The PDK used here is ASAP7 with modified .lib files: the timing, capacitance and power values were changed, while the .lef, .gds and wire RC files are unchanged. All results below are for the modified .lib, and differ from what the original PDK gives.

File: src/rtl/bus_cycle_pkg.sv
// Shared types and decode constants for the bus cycle controller.
// FAULT state exists only when BUS_CYCLE_TIMEOUT_EN is defined.
package bus_cycle_pkg;

`ifdef BUS_CYCLE_TIMEOUT_EN
  typedef enum logic [2:0] {
    ST_IDLE,
    ST_DECODE,
    ST_WAIT,
    ST_ACK,
    ST_FAULT
  } state_t;
`else
  typedef enum logic [2:0] {
    ST_IDLE,
    ST_DECODE,
    ST_WAIT,
    ST_ACK
  } state_t;
`endif

  typedef enum logic [2:0] {
    REG_SRAM,
    REG_ROM,
    REG_DUART,
    REG_NONE,
    REG_CPU
  } region_t;

  localparam logic [1:0] AH_SRAM  = 2'b00;
  localparam logic [1:0] AH_NONE  = 2'b01;
  localparam logic [1:0] AH_ROM   = 2'b10;
  localparam logic [1:0] AH_DUART = 2'b11;
  localparam logic [2:0] FC_CPU   = 3'b111;
  localparam int BOOT_CYCLES = 2;

  function automatic region_t decode_region(
    input logic [2:0] fc,
    input logic [1:0] ah,
    input logic       boot
  );
    region_t r;
    r = REG_NONE;
    if (fc == FC_CPU) begin
      r = REG_CPU;
    end else if (!boot) begin
      r = REG_ROM;
    end else begin
      case (ah)
        AH_SRAM:  r = REG_SRAM;
        AH_ROM:   r = REG_ROM;
        AH_DUART: r = REG_DUART;
        AH_NONE:  r = REG_NONE;
        default:  r = REG_NONE;
      endcase
    end
    return r;
  endfunction

endpackage

File: src/rtl/bus_cycle_controller_timer.sv
// Wait-state counter and bus-error watchdog for the bus cycle controller.
// Watchdog built only when BUS_CYCLE_TIMEOUT_EN is defined.
module cycle_timer #(
  parameter int TIMEOUT_CYCLES = 128
) (
  input  logic       clk,
  input  logic       rst,
  input  logic       load,
  input  logic [3:0] load_val,
  input  logic       dec,
  input  logic       wd_start,
  input  logic       wd_run,
  output logic       zero,
  output logic       expire
);

  logic [3:0] cnt;

  always_ff @(posedge clk or posedge rst) begin
    if (rst) begin
      cnt <= '0;
    end else if (load) begin
      cnt <= load_val;
    end else if (dec && cnt != 4'd0) begin
      cnt <= cnt - 4'd1;
    end
  end

  // zero flags the clock on which a decrement lands the count on 0
  assign zero = (cnt == 4'd1);

`ifdef BUS_CYCLE_TIMEOUT_EN
  logic [7:0] wd;

  always_ff @(posedge clk or posedge rst) begin
    if (rst) begin
      wd <= '0;
    end else if (wd_start) begin
      wd <= 8'd1;
    end else if (wd_run) begin
      wd <= wd + 8'd1;
    end else begin
      wd <= '0;
    end
  end

  assign expire = wd_run && ((wd + 8'd1) == TIMEOUT_CYCLES[7:0]);
`else
  logic unused_wd;
  assign unused_wd = wd_start ^ wd_run ^ TIMEOUT_CYCLES[0];
  assign expire = 1'b0;
`endif

endmodule

File: src/rtl/bus_cycle_controller.sv
// 68k-style bus cycle controller: region decode, wait states, acknowledge.
// Define BUS_CYCLE_TIMEOUT_EN to build the bus-error watchdog and FAULT state.
module bus_cycle_controller
  import bus_cycle_pkg::*;
#(
  parameter int ROM_WAIT       = 2,
  parameter int SRAM_WAIT      = 0,
  parameter int DUART_WAIT     = 3,
  parameter int TIMEOUT_CYCLES = 128
) (
  input  logic       CLK,
  input  logic       RST,
  input  logic       AS_n,
  input  logic       DS_n,
  input  logic       RW,
  input  logic [2:0] FC,
  input  logic [1:0] AH,
  output logic       CS_ROM_n,
  output logic       CS_SRAM_n,
  output logic       CS_DUART_n,
  output logic       DSACK0_n,
  output logic       DSACK1_n,
  output logic       AVEC_n,
  output logic       BERR_n,
  output logic       BUSY
);

  state_t     state, state_nxt;
  region_t    region;
  logic       boot;
  logic [1:0] boot_cnt;
  logic       ds_q;
  logic [3:0] wait_val;
  logic       t_load, t_dec, t_zero, t_expire;
  logic       wd_start, wd_run;
  logic       mapped, ack_entry;
  logic       unused_rw;

  assign unused_rw = RW;

  always_comb begin
    wait_val = 4'd0;
    case (region)
      REG_SRAM:  wait_val = 4'(SRAM_WAIT);
      REG_ROM:   wait_val = 4'(ROM_WAIT);
      REG_DUART: wait_val = 4'(DUART_WAIT);
      default:   wait_val = 4'd0;
    endcase
  end

  assign mapped   = (region != REG_NONE);
  assign wd_start = (state == ST_IDLE) && !AS_n;
  assign wd_run   = (state == ST_DECODE) || (state == ST_WAIT);

  cycle_timer #(
    .TIMEOUT_CYCLES(TIMEOUT_CYCLES)
  ) u_timer (
    .clk     (CLK),
    .rst     (RST),
    .load    (t_load),
    .load_val(wait_val),
    .dec     (t_dec),
    .wd_start(wd_start),
    .wd_run  (wd_run),
    .zero    (t_zero),
    .expire  (t_expire)
  );

  always_comb begin
    state_nxt = state;
    t_load    = 1'b0;
    t_dec     = 1'b0;
    unique case (state)
      ST_IDLE: begin
        if (!AS_n) state_nxt = ST_DECODE;
      end
      ST_DECODE: begin
        if (AS_n) begin
          state_nxt = ST_IDLE;
        end else begin
          t_load = 1'b1;
          if (!mapped)               state_nxt = ST_WAIT;
          else if (wait_val == 4'd0) state_nxt = ST_ACK;
          else                       state_nxt = ST_WAIT;
        end
      end
      ST_WAIT: begin
        t_dec = mapped;
        if (AS_n) begin
          state_nxt = ST_IDLE;
        end else if (mapped && t_zero) begin
          state_nxt = ST_ACK;
`ifdef BUS_CYCLE_TIMEOUT_EN
        end else if (t_expire) begin
          state_nxt = ST_FAULT;
`endif
        end
      end
      ST_ACK: begin
        if (AS_n) state_nxt = ST_IDLE;
      end
`ifdef BUS_CYCLE_TIMEOUT_EN
      ST_FAULT: begin
        if (AS_n) state_nxt = ST_IDLE;
      end
`endif
      default: state_nxt = ST_IDLE;
    endcase
  end

  assign ack_entry = (state_nxt == ST_ACK) && (state != ST_ACK);

  always_ff @(posedge CLK or posedge RST) begin
    if (RST) begin
      state    <= ST_IDLE;
      region   <= REG_NONE;
      ds_q     <= 1'b1;
      boot     <= 1'b0;
      boot_cnt <= '0;
    end else begin
      state <= state_nxt;
      ds_q  <= DS_n;
      if (wd_start) region <= decode_region(FC, AH, boot);
      // boot ROM overlay lifts once enough cycles have completed
      if (ack_entry && !boot) begin
        boot_cnt <= boot_cnt + 2'd1;
        if (boot_cnt == 2'(BOOT_CYCLES - 1)) boot <= 1'b1;
      end
    end
  end

  logic sel, ack;
  assign BUSY = (state != ST_IDLE);
  assign sel  = BUSY && !ds_q;
  assign ack  = (state == ST_ACK);

  assign CS_ROM_n   = !(sel && region == REG_ROM);
  assign CS_SRAM_n  = !(sel && region == REG_SRAM);
  assign CS_DUART_n = !(sel && region == REG_DUART);
  assign DSACK0_n   = !(ack && mapped && region != REG_CPU);
  assign DSACK1_n   = 1'b1;
  assign AVEC_n     = !(ack && region == REG_CPU);
`ifdef BUS_CYCLE_TIMEOUT_EN
  assign BERR_n     = !(state == ST_FAULT);
`else
  assign BERR_n     = 1'b1;
`endif

endmodule

File: config.mk
export PLATFORM = asap7
export DESIGN_NAME = bus_cycle_controller
export DESIGN_NICKNAME = d
export VERILOG_FILES = /design/src/rtl/bus_cycle_pkg.sv /design/src/rtl/bus_cycle_controller_timer.sv /design/src/rtl/bus_cycle_controller.sv
export SDC_FILE = /design/constraint.sdc
export NUM_CORES = 1
export LEC_CHECK = 0
export BC_NLDM_LIB_FILES = /design/modified/asap7sc7p5t_AO_RVT_FF_nldm_211120.lib /design/modified/asap7sc7p5t_INVBUF_RVT_FF_nldm_220122.lib /design/modified/asap7sc7p5t_OA_RVT_FF_nldm_211120.lib /design/modified/asap7sc7p5t_SIMPLE_RVT_FF_nldm_211120.lib /design/modified/asap7sc7p5t_SEQ_RVT_FF_nldm_220123.lib
export BUFFER_PORTS_ARGS = -buffer_cell BUFx2_ASAP7_75t_R
export CORE_MARGIN = 1
export CORE_UTILIZATION = 49
export CORNER = BC
export DETAILED_ROUTE_END_ITERATION = 10
export PLACE_DENSITY = 0.82
export SYNTH_ARGS = -nofsm -noshare
export SYNTH_HDL_FRONTEND = slang
export SYNTH_SLANG_ARGS = --single-unit
File: constraint.sdc
# times in ps, capacitances in fF
create_clock -name CLK -period 299 [get_ports CLK]
set_clock_uncertainty 20 [all_clocks]
set_input_delay 59.8 -clock CLK [delete_from_list [all_inputs] [get_ports CLK]]
set_output_delay 59.8 -clock CLK [all_outputs]
set_load 0.5 [all_outputs]
File: asap7_excerpts/config.mk
# Excerpt of asap7/config.mk
# The design's config.mk overrides what is set with ?=.
export DONT_USE_CELLS          = *x1p*_ASAP7* *xp*_ASAP7*
export DONT_USE_CELLS          += SDF* ICG*
export IO_PLACER_H             ?= M4
export IO_PLACER_V             ?= M5
export PLACE_DENSITY ?= 0.60
export MIN_ROUTING_LAYER       ?= M2
export MIN_CLK_ROUTING_LAYER   ?= M4
export MAX_ROUTING_LAYER       ?= M7
File: asap7_excerpts/tech.lef
# Excerpt of asap7/lef/asap7_tech_1x_201209.lef
LAYER M1
  TYPE ROUTING ;
  DIRECTION VERTICAL ;
  PITCH 0.036 ;
  WIDTH 0.018 ;
END M1
LAYER M2
  TYPE ROUTING ;
  DIRECTION HORIZONTAL ;
  WIDTH 0.018 ;
  PITCH 0.045 0.036 ;
END M2
LAYER M3
  TYPE ROUTING ;
  DIRECTION VERTICAL ;
  PITCH 0.036 ;
  WIDTH 0.018 ;
END M3
LAYER M4
  TYPE ROUTING ;
  DIRECTION HORIZONTAL ;
  PITCH 0.048 ;
  WIDTH 0.024 ;
END M4
LAYER M5
  TYPE ROUTING ;
  DIRECTION VERTICAL ;
  PITCH 0.048 ;
  WIDTH 0.024 ;
END M5
LAYER M6
  TYPE ROUTING ;
  DIRECTION HORIZONTAL ;
  PITCH 0.064 ;
  WIDTH 0.032 ;
END M6
LAYER M7
  TYPE ROUTING ;
  DIRECTION VERTICAL ;
  PITCH 0.064 ;
  WIDTH 0.032 ;
  TYPE ROUTING ;
  DIRECTION VERTICAL ;
END M7
# Excerpt of asap7/lef/asap7sc7p5t_28_R_1x_220121a.lef
SITE asap7sc7p5t
  CLASS CORE ;
  SIZE 0.054 BY 0.270 ;
END asap7sc7p5t
File: asap7_excerpts/setRC.tcl
# Excerpt of asap7/setRC.tcl
# kohm/um and fF/um, for estimates until the routed wires are extracted.
set_layer_rc -layer M2 -resistance 4.62311E-02 -capacitance 1.84542E-01
set_layer_rc -layer M3 -resistance 3.63251E-02 -capacitance 1.53955E-01
set_layer_rc -layer M4 -resistance 2.03083E-02 -capacitance 1.89434E-01
set_layer_rc -layer M5 -resistance 1.93005E-02 -capacitance 1.71593E-01
set_layer_rc -layer M6 -resistance 1.18619E-02 -capacitance 1.76146E-01
set_layer_rc -layer M7 -resistance 1.25311E-02 -capacitance 1.47030E-01
set_wire_rc -signal -resistance 3.23151E-02 -capacitance 1.73323E-01
set_wire_rc -clock -resistance 5.13971E-02 -capacitance 1.44549E-01
File: asap7_excerpts/modified/cells.lib
/* Modified .lib (not the original ASAP7 values) */
/* Excerpt of the modified library that the flow read. Cells: for some kinds of gate, the type with
   the most total area after synthesis of the first run. It also covers part of the worst setup path
   after layout of the first run. Some of that path's arcs have their delay table, with only the
   index points near the path's slews and loads. The other tables are samples, cut to their first
   index points. Units and nominal conditions, the same in each file, are given once. Other cells,
   attributes and tables are omitted. */
/* /design/modified/asap7sc7p5t_AO_RVT_FF_nldm_211120.lib (modified) */
library (asap7sc7p5t_AO_RVT_FF_nldm_211120) {
  delay_model : table_lookup;
  capacitive_load_unit (1,ff);
  leakage_power_unit : "1pW";
  time_unit : "1ps";
  voltage_unit : "1V";
  input_threshold_pct_fall : 50;
  input_threshold_pct_rise : 50;
  nom_voltage : 0.77;
  output_threshold_pct_fall : 50;
  output_threshold_pct_rise : 50;
  slew_lower_threshold_pct_fall : 10;
  slew_lower_threshold_pct_rise : 10;
  slew_upper_threshold_pct_fall : 90;
  slew_upper_threshold_pct_rise : 90;
  lu_table_template (delay_template_7x7_x1) {
    variable_1 : input_net_transition;
    variable_2 : total_output_net_capacitance;
  }
  cell (AO211x2_ASAP7_75t_R) {
    area : 0.23328;
    leakage_power () {
      value : 194.588;
    }
    pin (Y) {
      direction : output;
      function : "(A1 * A2) + (B) + (C)";
      timing () {
        related_pin : "A1";
        timing_sense : positive_unate;
        timing_type : combinational;
        cell_rise (delay_template_7x7_x1) {
          index_1 ("5, 10, 20");
          index_2 ("1.44, 2.88");
          values ( \
            "25.0038, 28.2845", \
            "26.5647, 29.8616", \
            "30.1684, 33.4287" \
          );
        }
      }
    }
    pin (A1) {
      direction : input;
      capacitance : 1.35869;
      rise_capacitance : 1.33752;
      fall_capacitance : 1.35869;
    }
    pin (A2) {
      direction : input;
      capacitance : 1.28749;
      rise_capacitance : 1.27526;
      fall_capacitance : 1.28749;
    }
    pin (B) {
      direction : input;
      capacitance : 1.22915;
      rise_capacitance : 1.20832;
      fall_capacitance : 1.22915;
    }
    pin (C) {
      direction : input;
      capacitance : 1.28393;
      rise_capacitance : 1.28393;
      fall_capacitance : 1.2812;
    }
  }
}
/* /design/modified/asap7sc7p5t_INVBUF_RVT_FF_nldm_220122.lib (modified) */
library (asap7sc7p5t_INVBUF_RVT_FF_nldm_211120) {
  lu_table_template (delay_template_7x7_x1) {
    variable_1 : input_net_transition;
    variable_2 : total_output_net_capacitance;
  }
  power_lut_template (power_template_7x7_x1) {
    variable_1 : input_transition_time;
    variable_2 : total_output_net_capacitance;
  }
  cell (BUFx3_ASAP7_75t_R) {
    area : 0.08748;
    pin (Y) {
      direction : output;
      function : "A";
      timing () {
        related_pin : "A";
        timing_sense : positive_unate;
        timing_type : combinational;
        cell_fall (delay_template_7x7_x1) {
          index_1 ("5, 10, 20");
          index_2 ("1.44, 2.88");
          values ( \
            "16.5584, 18.7486", \
            "18.7533, 20.9451", \
            "22.948, 25.1346" \
          );
        }
      }
    }
    pin (A) {
      direction : input;
      capacitance : 0.776735;
      rise_capacitance : 0.77657;
      fall_capacitance : 0.776735;
    }
  }
  cell (BUFx8_ASAP7_75t_R) {
    area : 0.17496;
    leakage_power () {
      value : 758.011;
    }
    pin (Y) {
      direction : output;
      function : "A";
    }
    pin (A) {
      direction : input;
      capacitance : 1.05079;
      rise_capacitance : 1.05079;
      fall_capacitance : 1.05005;
    }
  }
  cell (INVx1_ASAP7_75t_R) {
    area : 0.04374;
    leakage_power () {
      value : 54.1429;
    }
    pin (Y) {
      direction : output;
      function : "!A";
      timing () {
        related_pin : "A";
        timing_sense : negative_unate;
        timing_type : combinational;
        cell_rise (delay_template_7x7_x1) {
          index_1 ("40, 80");
          index_2 ("0.72, 1.44, 2.88, 5.76");
          values ( \
            "10.7718, 14.3092, 19.9399, 28.466", \
            "14.4781, 19.3349, 26.8407, 38.3191" \
          );
        }
      }
      internal_power () {
        related_pin : "A";
        rise_power (power_template_7x7_x1) {
          index_1 ("5, 10");
          index_2 ("0.72, 1.44, 2.88");
          values ( \
            "0.26071, 0.268508, 0.274905", \
            "0.251019, 0.255712, 0.260462" \
          );
        }
      }
    }
    pin (A) {
      direction : input;
      capacitance : 0.96404;
      rise_capacitance : 0.963986;
      fall_capacitance : 0.96404;
    }
  }
}
/* /design/modified/asap7sc7p5t_OA_RVT_FF_nldm_211120.lib (modified) */
library (asap7sc7p5t_OA_RVT_FF_nldm_211120) {
  lu_table_template (delay_template_7x7_x1) {
    variable_1 : input_net_transition;
    variable_2 : total_output_net_capacitance;
  }
  cell (OA21x2_ASAP7_75t_R) {
    area : 0.10206;
    leakage_power () {
      value : 147.991;
    }
    pin (Y) {
      direction : output;
      function : "(A1 * B) + (A2 * B)";
      timing () {
        related_pin : "A1";
        timing_sense : positive_unate;
        timing_type : combinational;
        cell_rise (delay_template_7x7_x1) {
          index_1 ("5, 10");
          index_2 ("1.44, 2.88");
          values ( \
            "15.7801, 18.3333", \
            "17.2546, 19.8084" \
          );
        }
      }
    }
    pin (A1) {
      direction : input;
      capacitance : 0.840966;
      rise_capacitance : 0.829763;
      fall_capacitance : 0.840966;
    }
    pin (A2) {
      direction : input;
      capacitance : 0.881946;
      rise_capacitance : 0.881946;
      fall_capacitance : 0.881853;
    }
    pin (B) {
      direction : input;
      capacitance : 0.865397;
      rise_capacitance : 0.865397;
      fall_capacitance : 0.855783;
    }
  }
}
/* /design/modified/asap7sc7p5t_SIMPLE_RVT_FF_nldm_211120.lib (modified) */
library (asap7sc7p5t_SIMPLE_RVT_FF_nldm_250407) {
  lu_table_template (delay_template_7x7) {
    variable_1 : input_net_transition;
    variable_2 : total_output_net_capacitance;
  }
  power_lut_template (power_template_7x7) {
    variable_1 : input_transition_time;
    variable_2 : total_output_net_capacitance;
  }
  cell (AND3x1_ASAP7_75t_R) {
    area : 0.08748;
    cell_leakage_power : 117.358;
    leakage_power () {
      value : 117.358;
    }
    pin (Y) {
      direction : output;
      function : "(A * B * C)";
      internal_power () {
        related_pin : "C";
        rise_power (power_template_7x7) {
          index_1 ("5, 10");
          index_2 ("0.72, 1.44");
          values ( \
            "0.369367, 0.379398", \
            "0.358476, 0.368399" \
          );
        }
      }
    }
    pin (A) {
      direction : input;
      capacitance : 0.607589;
      rise_capacitance : 0.606752;
      fall_capacitance : 0.607589;
    }
    pin (B) {
      direction : input;
      capacitance : 0.569576;
      rise_capacitance : 0.569576;
      fall_capacitance : 0.559187;
    }
    pin (C) {
      direction : input;
      capacitance : 0.600238;
      rise_capacitance : 0.600238;
      fall_capacitance : 0.589135;
    }
  }
  cell (AND3x4_ASAP7_75t_R) {
    area : 0.20412;
    pin (Y) {
      direction : output;
      function : "(A * B * C)";
      timing () {
        related_pin : "C";
        timing_sense : positive_unate;
        timing_type : combinational;
        cell_rise (delay_template_7x7) {
          index_1 ("20, 40");
          index_2 ("2.88, 5.76, 11.52");
          values ( \
            "39.4586, 44.5041, 52.8739", \
            "42.9102, 48.0578, 56.5495" \
          );
        }
      }
    }
    pin (A) {
      direction : input;
      capacitance : 1.00929;
      rise_capacitance : 1.0074;
      fall_capacitance : 1.00929;
    }
    pin (B) {
      direction : input;
      capacitance : 0.96786;
      rise_capacitance : 0.96786;
      fall_capacitance : 0.93784;
    }
    pin (C) {
      direction : input;
      capacitance : 1.00086;
      rise_capacitance : 1.00086;
      fall_capacitance : 0.969804;
    }
  }
  cell (NAND2x1_ASAP7_75t_R) {
    area : 0.08748;
    cell_leakage_power : 96.3901;
    leakage_power () {
      value : 96.3901;
    }
    pin (Y) {
      direction : output;
      function : "(!A) + (!B)";
      timing () {
        related_pin : "A";
        timing_sense : negative_unate;
        timing_type : combinational;
        cell_rise (delay_template_7x7) {
          index_1 ("5, 10, 20");
          index_2 ("0.72, 1.44");
          values ( \
            "8.76308, 11.0256", \
            "10.6152, 12.8913", \
            "13.8926, 16.6007" \
          );
        }
      }
    }
    pin (A) {
      direction : input;
      capacitance : 1.00345;
      rise_capacitance : 1.00345;
      fall_capacitance : 0.972138;
    }
    pin (B) {
      direction : input;
      capacitance : 1.00491;
      rise_capacitance : 1.00341;
      fall_capacitance : 1.00491;
    }
  }
  cell (NOR2x1_ASAP7_75t_R) {
    area : 0.08748;
    cell_leakage_power : 72.0205;
    leakage_power () {
      value : 72.0205;
    }
    pin (Y) {
      direction : output;
      function : "(!A * !B)";
      timing () {
        related_pin : "A";
        timing_sense : negative_unate;
        timing_type : combinational;
        cell_rise (delay_template_7x7) {
          index_1 ("5, 10");
          index_2 ("0.72, 1.44, 2.88");
          values ( \
            "7.13901, 9.12662, 13.0141", \
            "8.42133, 10.4724, 14.3794" \
          );
        }
      }
    }
    pin (A) {
      direction : input;
      capacitance : 1.25286;
      rise_capacitance : 1.21066;
      fall_capacitance : 1.25286;
    }
    pin (B) {
      direction : input;
      capacitance : 1.26982;
      rise_capacitance : 1.26982;
      fall_capacitance : 1.26756;
    }
  }
  cell (OR3x1_ASAP7_75t_R) {
    area : 0.08748;
    cell_leakage_power : 121.587;
    leakage_power () {
      value : 121.587;
    }
    pin (Y) {
      direction : output;
      function : "(A) + (B) + (C)";
      timing () {
        related_pin : "A";
        timing_sense : positive_unate;
        timing_type : combinational;
        cell_rise (delay_template_7x7) {
          index_1 ("5, 10, 20");
          index_2 ("0.72, 1.44");
          values ( \
            "12.3821, 14.962", \
            "14.1263, 16.7095", \
            "16.5089, 19.1292" \
          );
        }
      }
    }
    pin (A) {
      direction : input;
      capacitance : 0.751749;
      rise_capacitance : 0.751749;
      fall_capacitance : 0.750337;
    }
    pin (B) {
      direction : input;
      capacitance : 0.705165;
      rise_capacitance : 0.691679;
      fall_capacitance : 0.705165;
    }
    pin (C) {
      direction : input;
      capacitance : 0.743208;
      rise_capacitance : 0.728137;
      fall_capacitance : 0.743208;
    }
  }
  cell (TIEHIx1_ASAP7_75t_R) {
    area : 0.04374;
    cell_leakage_power : 1.27132;
    leakage_power () {
      value : 1.27132;
    }
    pin (H) {
      direction : output;
      function : "1";
    }
  }
  cell (XNOR2x2_ASAP7_75t_R) {
    area : 0.16038;
    cell_leakage_power : 251.615;
    leakage_power () {
      value : 251.615;
    }
    pin (Y) {
      direction : output;
      function : "(A * B) + (!A * !B)";
      timing () {
        related_pin : "A";
        timing_sense : non_unate;
        timing_type : combinational;
        cell_rise (delay_template_7x7) {
          index_1 ("5, 10");
          index_2 ("1.44, 2.88");
          values ( \
            "23.4309, 25.9931", \
            "24.7365, 27.3048" \
          );
        }
      }
    }
    pin (A) {
      direction : input;
      capacitance : 1.04977;
      rise_capacitance : 1.04356;
      fall_capacitance : 1.04977;
    }
    pin (B) {
      direction : input;
      capacitance : 0.98391;
      rise_capacitance : 0.98391;
      fall_capacitance : 0.89067;
    }
  }
}
/* /design/modified/asap7sc7p5t_SEQ_RVT_FF_nldm_220123.lib (modified) */
library (asap7sc7p5t_SEQ_RVT_FF_nldm_220123) {
  lu_table_template (delay_template_7x7) {
    variable_1 : input_net_transition;
    variable_2 : total_output_net_capacitance;
  }
  power_lut_template (passive_power_template_7x1) {
    variable_1 : input_transition_time;
  }
  cell (DFFASRHQNx1_ASAP7_75t_R) {
    area : 0.37908;
    leakage_power () {
      value : 413.756;
    }
    pin (QN) {
      direction : output;
      function : "IQN";
      timing () {
        related_pin : "CLK";
        timing_sense : non_unate;
        timing_type : rising_edge;
        cell_fall (delay_template_7x7) {
          index_1 ("10, 20, 40");
          index_2 ("1.44, 2.88, 5.76");
          values ( \
            "50.7933, 58.4363, 70.0891", \
            "54.1764, 61.8299, 73.4833", \
            "59.194, 66.8364, 78.4992" \
          );
        }
      }
    }
    pin (CLK) {
      direction : input;
      capacitance : 0.483026;
      rise_capacitance : 0.483026;
      fall_capacitance : 0.48284;
      internal_power () {
        when : "(!D * !RESETN * !SETN * !QN)";
        rise_power (passive_power_template_7x1) {
          index_1 ("5, 10");
          values ( \
            "0.498405, 0.491193" \
          );
        }
      }
    }
    pin (D) {
      direction : input;
      capacitance : 0.598492;
      rise_capacitance : 0.598492;
      fall_capacitance : 0.595691;
    }
    pin (RESETN) {
      direction : input;
      capacitance : 0.770793;
      rise_capacitance : 0.770793;
      fall_capacitance : 0.768291;
    }
    pin (SETN) {
      direction : input;
      capacitance : 1.11788;
      rise_capacitance : 1.11563;
      fall_capacitance : 1.11788;
    }
    ff (IQN,IQNN) {
      clear : "!SETN";
      clocked_on : "CLK";
      next_state : "!D";
      preset : "!RESETN";
    }
  }
}
(results with the modified .lib)
# Yosys cells after proc, flatten, opt, wreduce, memory -nomap -nowiden
# Index checks and enable logic that the tools add are counted.
[classes]
n_eq_ne = 16
addsub = 2
muxes = 17
n_reduce_logical = 28
[op_table]
columns = ["cell", "count"]
rows = [
  ["3-bit case mux with 4 select lines", 2],
  ["3-bit two-way mux", 6],
  ["3-bit by 2-bit equality test with 1-bit output, second input constant", 4],
  ["1-bit logical AND", 12],
  ["1-bit zero test", 8],
  ["4-bit two-way mux", 2],
  ["3-bit by 1-bit equality test with 1-bit output, second input constant", 2],
  ["3-bit equality test, second input constant", 2],
  ["3-bit zero test", 2],
  ["3-bit by 2-bit inequality test with 1-bit output, second input constant", 2],
  ["1-bit two-way mux", 5],
  ["2-bit by 1-bit equality test with 1-bit output, second input constant", 2],
  ["2-bit equality test, second input constant", 2],
  ["4-bit by 1-bit equality test with 1-bit output, second input constant", 1],
  ["4-bit zero test", 1],
  ["2-bit case mux with 2 select lines", 1],
  ["4-bit nonzero test", 1],
  ["4-bit by 1-bit subtractor with 4-bit output, second input constant", 1],
  ["3-bit inequality test, second input constant", 1],
  ["3-bit nonzero test", 1],
  ["2-bit by 1-bit adder with 2-bit output, second input constant", 1],
  ["2-bit zero test", 1],
  ["2-bit two-way mux", 1],
  ["2-bit AND reduction", 1],
  ["2-bit nonzero test", 1],
]
[totals]
in_bits = 10
out_inout_bits = 8
regBits = 14
elab_cells = 69

# Depth between registers and ports, before layout
# Gate-level depths: netlist of the first run.
[depth]
word_depth = 11
ltp_mapped = 6
ltp_nobuf = 5

# Modules after synthesis
# Synthesis of the first run repeated with hierarchy kept, for this count alone.
[hier_totals]
cells_unflattened = 91
hier_area_um2 = 12.087
[modules_own_cells]
columns = ["module", "seq_area_each_um2", "n_inst", "cells_per_inst", "area_per_inst_um2"]
rows = [
  ["bus_cycle_controller", 3.412, 1, 63, 8.252],
  ["cycle_timer", 1.516, 1, 28, 3.835],
]

# Worst setup path before layout of the first run
# No wires, ideal clock.
[synth_path]
kind = "register -> register"
from = "register u_timer.cnt[1]"
to = "register boot"
t_arrival_ps = 255.6
stages_incl_launch_ff = 6
n_path_buf = 0
slack_ps = 5.5
required_time_ps = 261.1
cell_sequence = "DFFASRHQNx1 > AND3x4 > AO211x2 > AND5x2 > AND4x2 > AO21x2"
[synth_via]
elab_chain_len = 9
[synth_lines]
columns = ["item", "line_no", "rtl"]
rows = [
  ["start: declaration", "bus_cycle_controller_timer.sv:17", "logic [3:0] cnt;"],
  ["start signal: assignment", "bus_cycle_controller_timer.sv:23", "cnt <= load_val;"],
  ["start signal: assignment", "bus_cycle_controller_timer.sv:25", "cnt <= cnt - 4'd1;"],
  ["4-bit by 1-bit equality test with 1-bit output", "bus_cycle_controller_timer.sv:30", "assign zero = (cnt == 4'd1);"],
  ["1-bit logical AND", "bus_cycle_controller.sv:91", "end else if (mapped && t_zero) begin"],
  ["3-bit two-way mux", "bus_cycle_controller.sv:91", ""],
  ["3-bit two-way mux", "bus_cycle_controller.sv:89", "if (AS_n) begin"],
  ["3-bit case mux with 4 select lines", "bus_cycle_controller.sv:73", "unique case (state)"],
  ["named net state_nxt[0]", "bus_cycle_controller.sv:28", "state_t state, state_nxt;"],
  ["3-bit by 2-bit equality test with 1-bit output", "bus_cycle_controller.sv:111", "assign ack_entry = (state_nxt == ST_ACK) && (state != ST_ACK);"],
  ["1-bit logical AND", "bus_cycle_controller.sv:111", ""],
  ["1-bit logical AND", "bus_cycle_controller.sv:125", "if (ack_entry && !boot) begin"],
  ["2-bit AND reduction (no source line)", "--", ""],
  ["end signal: assignment", "bus_cycle_controller.sv:118", "boot <= 1'b0;"],
  ["end signal: assignment", "bus_cycle_controller.sv:127", "if (boot_cnt == 2'(BOOT_CYCLES - 1)) boot <= 1'b1;"],
  ["end: declaration", "bus_cycle_controller.sv:30", "logic boot;"],
]
# The timed path passes the listed nets, and every way through them passes these cells.
# A chain may end at the register's enable or synchronous reset.

# Worst setup path in the final report of the first run
[layout_path]
from = "register region[1]"
to = "output port CS_DUART_n"
[layout_via]
elab_chain_len = 3
[layout_lines]
columns = ["item", "line_no", "rtl"]
rows = [
  ["start: declaration", "bus_cycle_controller.sv:29", "region_t region;"],
  ["start signal: assignment", "bus_cycle_controller.sv:123", "if (wd_start) region <= decode_region(FC, AH, boot);"],
  ["3-bit by 2-bit equality test with 1-bit output", "bus_cycle_controller.sv:139", "assign CS_DUART_n = !(sel && region == REG_DUART);"],
  ["1-bit logical AND", "bus_cycle_controller.sv:139", ""],
  ["1-bit zero test", "bus_cycle_controller.sv:139", ""],
  ["end: declaration", "bus_cycle_controller.sv:20", "output logic CS_DUART_n,"],
]
# No other way between the ends.

# The excerpt's cells in the synthesized netlist of the first run
[synth_cells_by_type]
columns = ["cell", "count", "area_um2"]
rows = [
  ["DFFASRHQNx1", 13, 4.928],
  ["AND3x1", 7, 0.612],
  ["INVx1", 14, 0.612],
  ["XNOR2x2", 3, 0.481],
  ["OR3x1", 5, 0.437],
  ["BUFx8", 2, 0.350],
  ["NAND2x1", 4, 0.350],
  ["OA21x2", 3, 0.306],
  ["AO211x2", 1, 0.233],
  ["AND3x4", 1, 0.204],
  ["BUFx3", 2, 0.175],
  ["NOR2x1", 1, 0.087],
  ["TIEHIx1", 1, 0.044],
  ["types not in the excerpt (18)", 25, 2.989],
  ["total", 82, 11.810],
]

# Worst setup path after layout of the first run, arc by arc
# Loads are pin plus wire capacitance. Wire resistance can move a delay away from a plain table lookup.
[layout_path_start]
kind = "register -> output"
launch_clk_at_ps = 42.3
[layout_arcs]
columns = ["cell", "arc", "edge_in_out", "input_wire_delay_ps", "input_transition_ps", "load_cap_fF", "arc_delay_ps"]
rows = [
  ["DFFASRHQNx1", "CLK to QN", "rise to fall", 0.0, 22.6, 4.76, 69.8],
  ["INVx1", "A to Y", "fall to rise", 0.6, 46.2, 1.88, 16.8],
  ["AND3x4", "C to Y", "rise to rise", 0.2, 21.1, 1.73, 37.6],
  ["AND3x1", "B to Y", "rise to rise", 0.2, 15.8, 1.06, 34.2],
  ["INVx1", "A to Y", "rise to fall", 0.1, 19.2, 0.87, 7.3],
  ["BUFx3", "A to Y", "fall to fall", 0.1, 8.5, 0.65, 16.9],
]
[layout_path_end]
t_arrival_ps = 226.1
required_time_ps = 219.2
slack_ps = -6.9

(results with the modified .lib)
==> metrics, run 1 <==
share of layout cells above drive strength 1 0.473; outcome complete, but fails checks; Mapped Avg Cell Area 0.144 um^2; Die ar. 47.7 um^2; pin slew with the least headroom to its limit 78.8 ps; synthesized instance count 82; final setup violation count 1; first-pass GRT wire length 348 um; total of max-cap violations 0; area share of the largest cell type after synthesis 0.417; xor/xnor share of the synthesized area 0.0691; setup slack after layout -6.87 ps; initial core utilization 0.529; CP max-delay cell DFFASRHQNx1; I/O Pins 18; Compound-Gate Fraction of Synth Area 0.116; total CTS buffers 3; largest fanout on the critical path 5; Setup TNS -6.87 ps; crit path buf inv count 3; antenna-violating nets left 0; dpl hpwl 167 um; Synth Register Bits 13; Ys Warns 1; Sw Share 0.323; crit share post-route 1.02; row count 17; Clk Latency, worst-skew pair 43 ps; min-delay worst type primary input to asynchronous set/reset pin; fillers 110; Critical Path Source Type flip-flop; core area 22.3 um^2; PD cells 27600 nW/um^2; crit path kind flip-flop to output port; First-pass DRT Iterations 2; # diodes 0; DR DRC count 0; Mapped Area 11.8 um^2; vias in the first global route 850; vertical die dimension 6.91 um; Die Wd 6.91 um; crit end category output port; relative max-transition margin 0.754; fin. max-slew vios 0; most frequent CP cell INVx1; CTS tree done; RSZ-0062 raised after global routing true; Routed WL 235 um; # H-tree levels 1; Top delay family on crit path simple AND/OR/NAND/NOR gates; Int Power 0.304 mW; f_max 3270 MHz; largest family of logic cells by synthesized area simple AND/OR/NAND/NOR gates; ranking of synthesized cells by area DFFASRHQNx1, AND3x1, INVx1, XNOR2x2, OR3x1; hold_ws 7.70 ps; Max IR drop VDD 8.99 mV; Final Hold Viols 0; sequential power share 0.375; Worst EP arrival 226 ps; Global Route Usage Sum 0.0579; DR WL/cell 1.42 um; Clk pin slew, worst setup/hold paths 23 ps; combinational power share 0.537; Largest stage delay, worst path 70 ps; switching pwr 0.145 mW; area delta synth->final 37.9%; P_leak 18.3 nW; GRT Residual Overflow 0; IO buf count 14; Worst Path Required 219 ps; FF-to-FF path depth 6; routed vias 960; synth unique cells 31; largest area contributor in the netlist DFFASRHQNx1; Clock Sinks 13; cells along the critical path INVx1 > AND3x4 > AND3x1 > INVx1 > BUFx3; critical path depth 5; clk buf depth 2; largest net degree at the start of global routing 14; 1st-iter DRT viols 15; minimum clock period 306 ps; adder-cell share of the synthesized area 0; simple-gate share of the synthesized area 0.285; Inst Count DP 147; CTS root buffer BUFx2; final net count 142; failing checks negative setup slack; Clk pwr share 0.088; routability cong. 0.490; post-synthesis sequential area ratio 0.417; Cell Count, Final, Fillers Out 165; Vias/cell 5.82
==> cell usage after synthesis <==
master        n
OR5x1         2
NAND2x1       4
AND3x4        1
OAI22x1       1
XOR2x2        1
AND4x1        2
OAI21x1       1
BUFx3         2
AND5x1        1
OA21x2        3
OR2x2         1
AND4x2        2
BUFx8         2
OR3x1         5
OR4x1         1
TIEHIx1       1
XNOR2x2       3
AOI21x1       1
AO211x2       1
AO21x2        1
XNOR2x1       1
AOI211x1      1
AND3x1        7
NOR2x1        1
AND5x2        1
OR4x2         2
AND2x2        2
INVx1        14
DFFASRHQNx1  13
BUFx2         2
AO21x1        2
==> stage by stage <==
stage | util | setup slack, ps | area (um^2) | total power, mW
after floorplan | - | 5.50 | 12.4 | 0.335
after global placement | 0.652 | 0.629 | 14.6 | 0.358
after detailed placement | 0.652 | -3.36 | 14.6 | 0.361
after CTS | 0.704 | -6.95 | 15.7 | 0.424
after global routing | 0.730 | -12.6 | 16.3 | 0.460
final | 0.730 | -6.87 | 16.3 | 0.449
==> flip-flops by register name, summed over array words and instances (netlist names) <==
name         flops
boot             1
state            2
ds_q             1
region           3
u_timer.cnt      4
boot_cnt         2
==> logic make-up (layout without fill, tap and decap cells) <==
logic type	after synthesis	after routing
AO/OA/AOI/OAI	11	11
XOR/XNOR	5	5
buffers and inverters	20	55
flip-flops	13	13
other	1	15
AND/OR/NAND/NOR	32	32
==> worst paths after layout <==
check	from	endpoint	slack (ps)
setup / recovery	region[1]	CS_DUART_n	-7
hold / removal	RST	state[1]	8
setup reg to reg	region[1]	boot	5
hold reg to reg	boot_cnt[1]	boot_cnt[1]	29
max in group asynchronous	RST	region[1]	205
min in group CLK	DS_n	ds_q	11
==> worst reg2reg max path: cells and delay by family (launching register included) <==
kind | cells | stage delay, ps
flops | 1 | 69
simple gates | 3 | 123
buf+inv | 2 | 46
compound gates | 1 | 24
==> area by class of cell <==
cell class | instances | area [um^2] | area share
Sequential cell | 13 | 4.93 | 0.303
Inverter | 14 | 0.612 | 0.0376
Tie cell | 15 | 0.656 | 0.0403
Tap cell | 34 | 0.991 | 0.0609
Timing Repair Buffer | 37 | 3.06 | 0.188
Clock buffer | 4 | 0.292 | 0.0179
Multi-Input combinational cell | 48 | 5.74 | 0.353
==> per-layer routing <==
layer  vias to the layer above  GRT usage  routed length, um
M1                         358          -                  -
M2                         521      0.114                 86
M3                          67      0.118                118
M4                          14     0.0146                 17
M5                           0     0.0377                 13
M6                           0          0                  0
M7                           -          0                  0
==> repair_timing <==
| item | 4_1_cts | 5_1_grt |
|---|---|---|
| hold endpoints to repair | 1 | 0 |
| hold buffers | 1 | 0 |
| endpoints found under the setup margin | 6 | 5 |
| setup buffers | 8 | 6 |
| pin swaps | 2 | 5 |
| gates resized for setup | 2 | 4 |
| cloned | 0 | 0 |
==> power groups by stage <==
stage          sequential [mW]  clock (mW)  combinational (mW)
2_1_floorplan            0.166           0               0.169
3_3_place_gp             0.176           0               0.182
3_5_place_dp             0.177           0               0.184
4_1_cts                  0.168      0.0397               0.215
5_1_grt                  0.170      0.0419               0.248
6_report                 0.168      0.0394               0.241
==> cells in the final DEF, fill, tap and decap left out, types with 2 or more instances in the layout <==
| cell | instances |
|---|---|
| BUFx3 | 25 |
| BUFx2 | 16 |
| TIEHIx1 | 15 |
| INVx1 | 14 |
| DFFASRHQNx1 | 13 |
| AND3x1 | 6 |
| OR3x1 | 4 |
| XNOR2x2 | 3 |
| OA21x2 | 3 |
| NAND2x1 | 3 |
| AND2x2 | 2 |
| AND3x4 | 2 |
| AND4x1 | 2 |
| AND4x2 | 2 |
| OR5x1 | 2 |
| OR4x2 | 2 |
| AO21x1 | 2 |
(Power assumes the default switching activity.)
==> inputs of run 2 (changes only) <==
PLACE_DENSITY = 0.76   (was 0.82)
SETUP_SLACK_MARGIN = 10.0   (was default)
(results with the modified .lib)
==> run 2 against run 1 <==
Against the previous run: the flow still finishes with violations (negative setup slack); worst hold slack got worse by 1.4 ps; clock-buffer cell count unchanged; sequential share of layout area increased by 0.19 points; critical path type unchanged; critical endpoint unchanged; highest routed layer unchanged.
==> metrics, run 2 (synthesis results as in run 1) <==
outcome complete, but fails checks; failing checks negative setup slack; min-delay worst type primary input to asynchronous set/reset pin; Clk Latency, worst-skew pair 45 ps; Routed WL 234 um; hold_ws 6.27 ps; final setup violation count 1; IO buf count 14; Worst EP arrival 220 ps; Regs by FF count u_timer.cnt: 4 flops, region: 3 flops; first-pass GRT wire length 397 um; Max IR drop VDD 10.5 mV; routability cong. 0.514; vertical die dimension 6.91 um; GRT Residual Overflow 0; relative max-transition margin 0.752; Clk pin slew, worst setup/hold paths 25 ps; First-pass DRT Iterations 4; largest fanout on the critical path 3; setup slack after layout -0.641 ps; max reg flops 4; routed vias 906; clk buf depth 2; final core occ 0.725; vias in the first global route 924; total of max-cap violations 0; commonest cells after routing, fill and taps aside BUFx3, TIEHIx1, BUFx2, DFFASRHQNx1, INVx1; Setup TNS -0.641 ps; largest net degree at the start of global routing 14; total power 0.454 mW; minimum clock period 300 ps; area delta synth->final 37.0%; f_max 3340 MHz; initial core utilization 0.529; Global Route Usage Sum 0.0647; I/O Pins 18; row count 17; # diodes 0; DR DRC count 0; crit path kind flip-flop to output port; Worst Path Required 219 ps; Final Hold Viols 0; Placement Setup Slack 12.6 ps; FF-to-FF path depth 6; final net count 138; Vias/cell 5.63; 1st-iter DRT viols 38; CTS tree done; crit end category output port; Critical Path Source Type flip-flop; PD cells 28100 nW/um^2; Die Wd 6.91 um; fin. max-slew vios 0; total CTS buffers 3; Reg with most FFs u_timer.cnt; CTS root buffer BUFx2; core area 22.3 um^2; antenna-violating nets left 0; # H-tree levels 1; P_leak 18.5 nW; crit share post-route 1.00; commonest non-fill, non-tap cell in the layout BUFx3; Die ar. 47.7 um^2; Clock Sinks 13; share of layout cells above drive strength 1 0.480; DR WL/cell 1.45 um; pin slew with the least headroom to its limit 79.5 ps; RSZ-0062 raised after global routing true; dpl hpwl 151 um
run 2: path summary, 6_finish.rpt:
| path | from | to | slack (ps) |
|---|---|---|---|
| min in group CLK | DS_n | ds_q | 8 |
| setup / recovery | region[1] | CS_DUART_n | -0.6 |
| max in group asynchronous | RST | ds_q | 208 |
| setup reg to reg | state[0] | boot_cnt[1] | 5 |
| hold reg to reg | boot_cnt[1] | boot_cnt[1] | 28 |
| hold / removal | RST | boot_cnt[1] | 6 |
run 2: layer usage:
| metal | vias up | wire length, um | track usage |
|---|---|---|---|
| M7 | - | 0 | 0 |
| M6 | 0 | 0 | 0 |
| M5 | 0 | 4 | 0.0210 |
| M4 | 8 | 24 | 0.0317 |
| M3 | 55 | 124 | 0.137 |
| M2 | 493 | 80 | 0.126 |
| M1 | 350 | - | - |
run 2: critical path: stages, from the launching register on:
cell	delay (ps)
DFFASRHQNx1	64
INVx1	15
AND3x4	37
AND3x1	34
INVx1	8
BUFx3	17
run 2: layout make-up:
class / instances / area [um^2]
repair buffers: 33 / 2.78
fillers: 113 / 6.12
inverters: 14 / 0.656
tie cells: 15 / 0.656
clock buffers: 4 / 0.365
multi-input cells: 48 / 5.80
flip-flops and latches: 13 / 4.93
well taps: 34 / 0.991
run 2: power by group:
| group | leakage [nW] | internal [mW] | switching, mW |
|---|---|---|---|
| Combinational | 14.6 | 0.139 | 0.0978 |
| Clock | 0.650 | 0.0261 | 0.0236 |
| Sequential | 3.22 | 0.141 | 0.0266 |
run 2: repair_timing:
action | in CTS | in global routing
hold endpoints to repair | 1 | 0
hold buffers | 1 | 0
gates resized for setup | 8 | 5
setup buffers | 11 | 2
endpoints found under the setup margin | 5 | 10
pin swaps | 5 | 2
run 2: stage by stage:
step | cells | cell area [um^2]
after floorplan | 96 | 12.4
after global placement | 143 | 14.2
after detailed placement | 143 | 14.2
after CTS | 159 | 15.9
after global routing | 161 | 16.2
final | 161 | 16.2
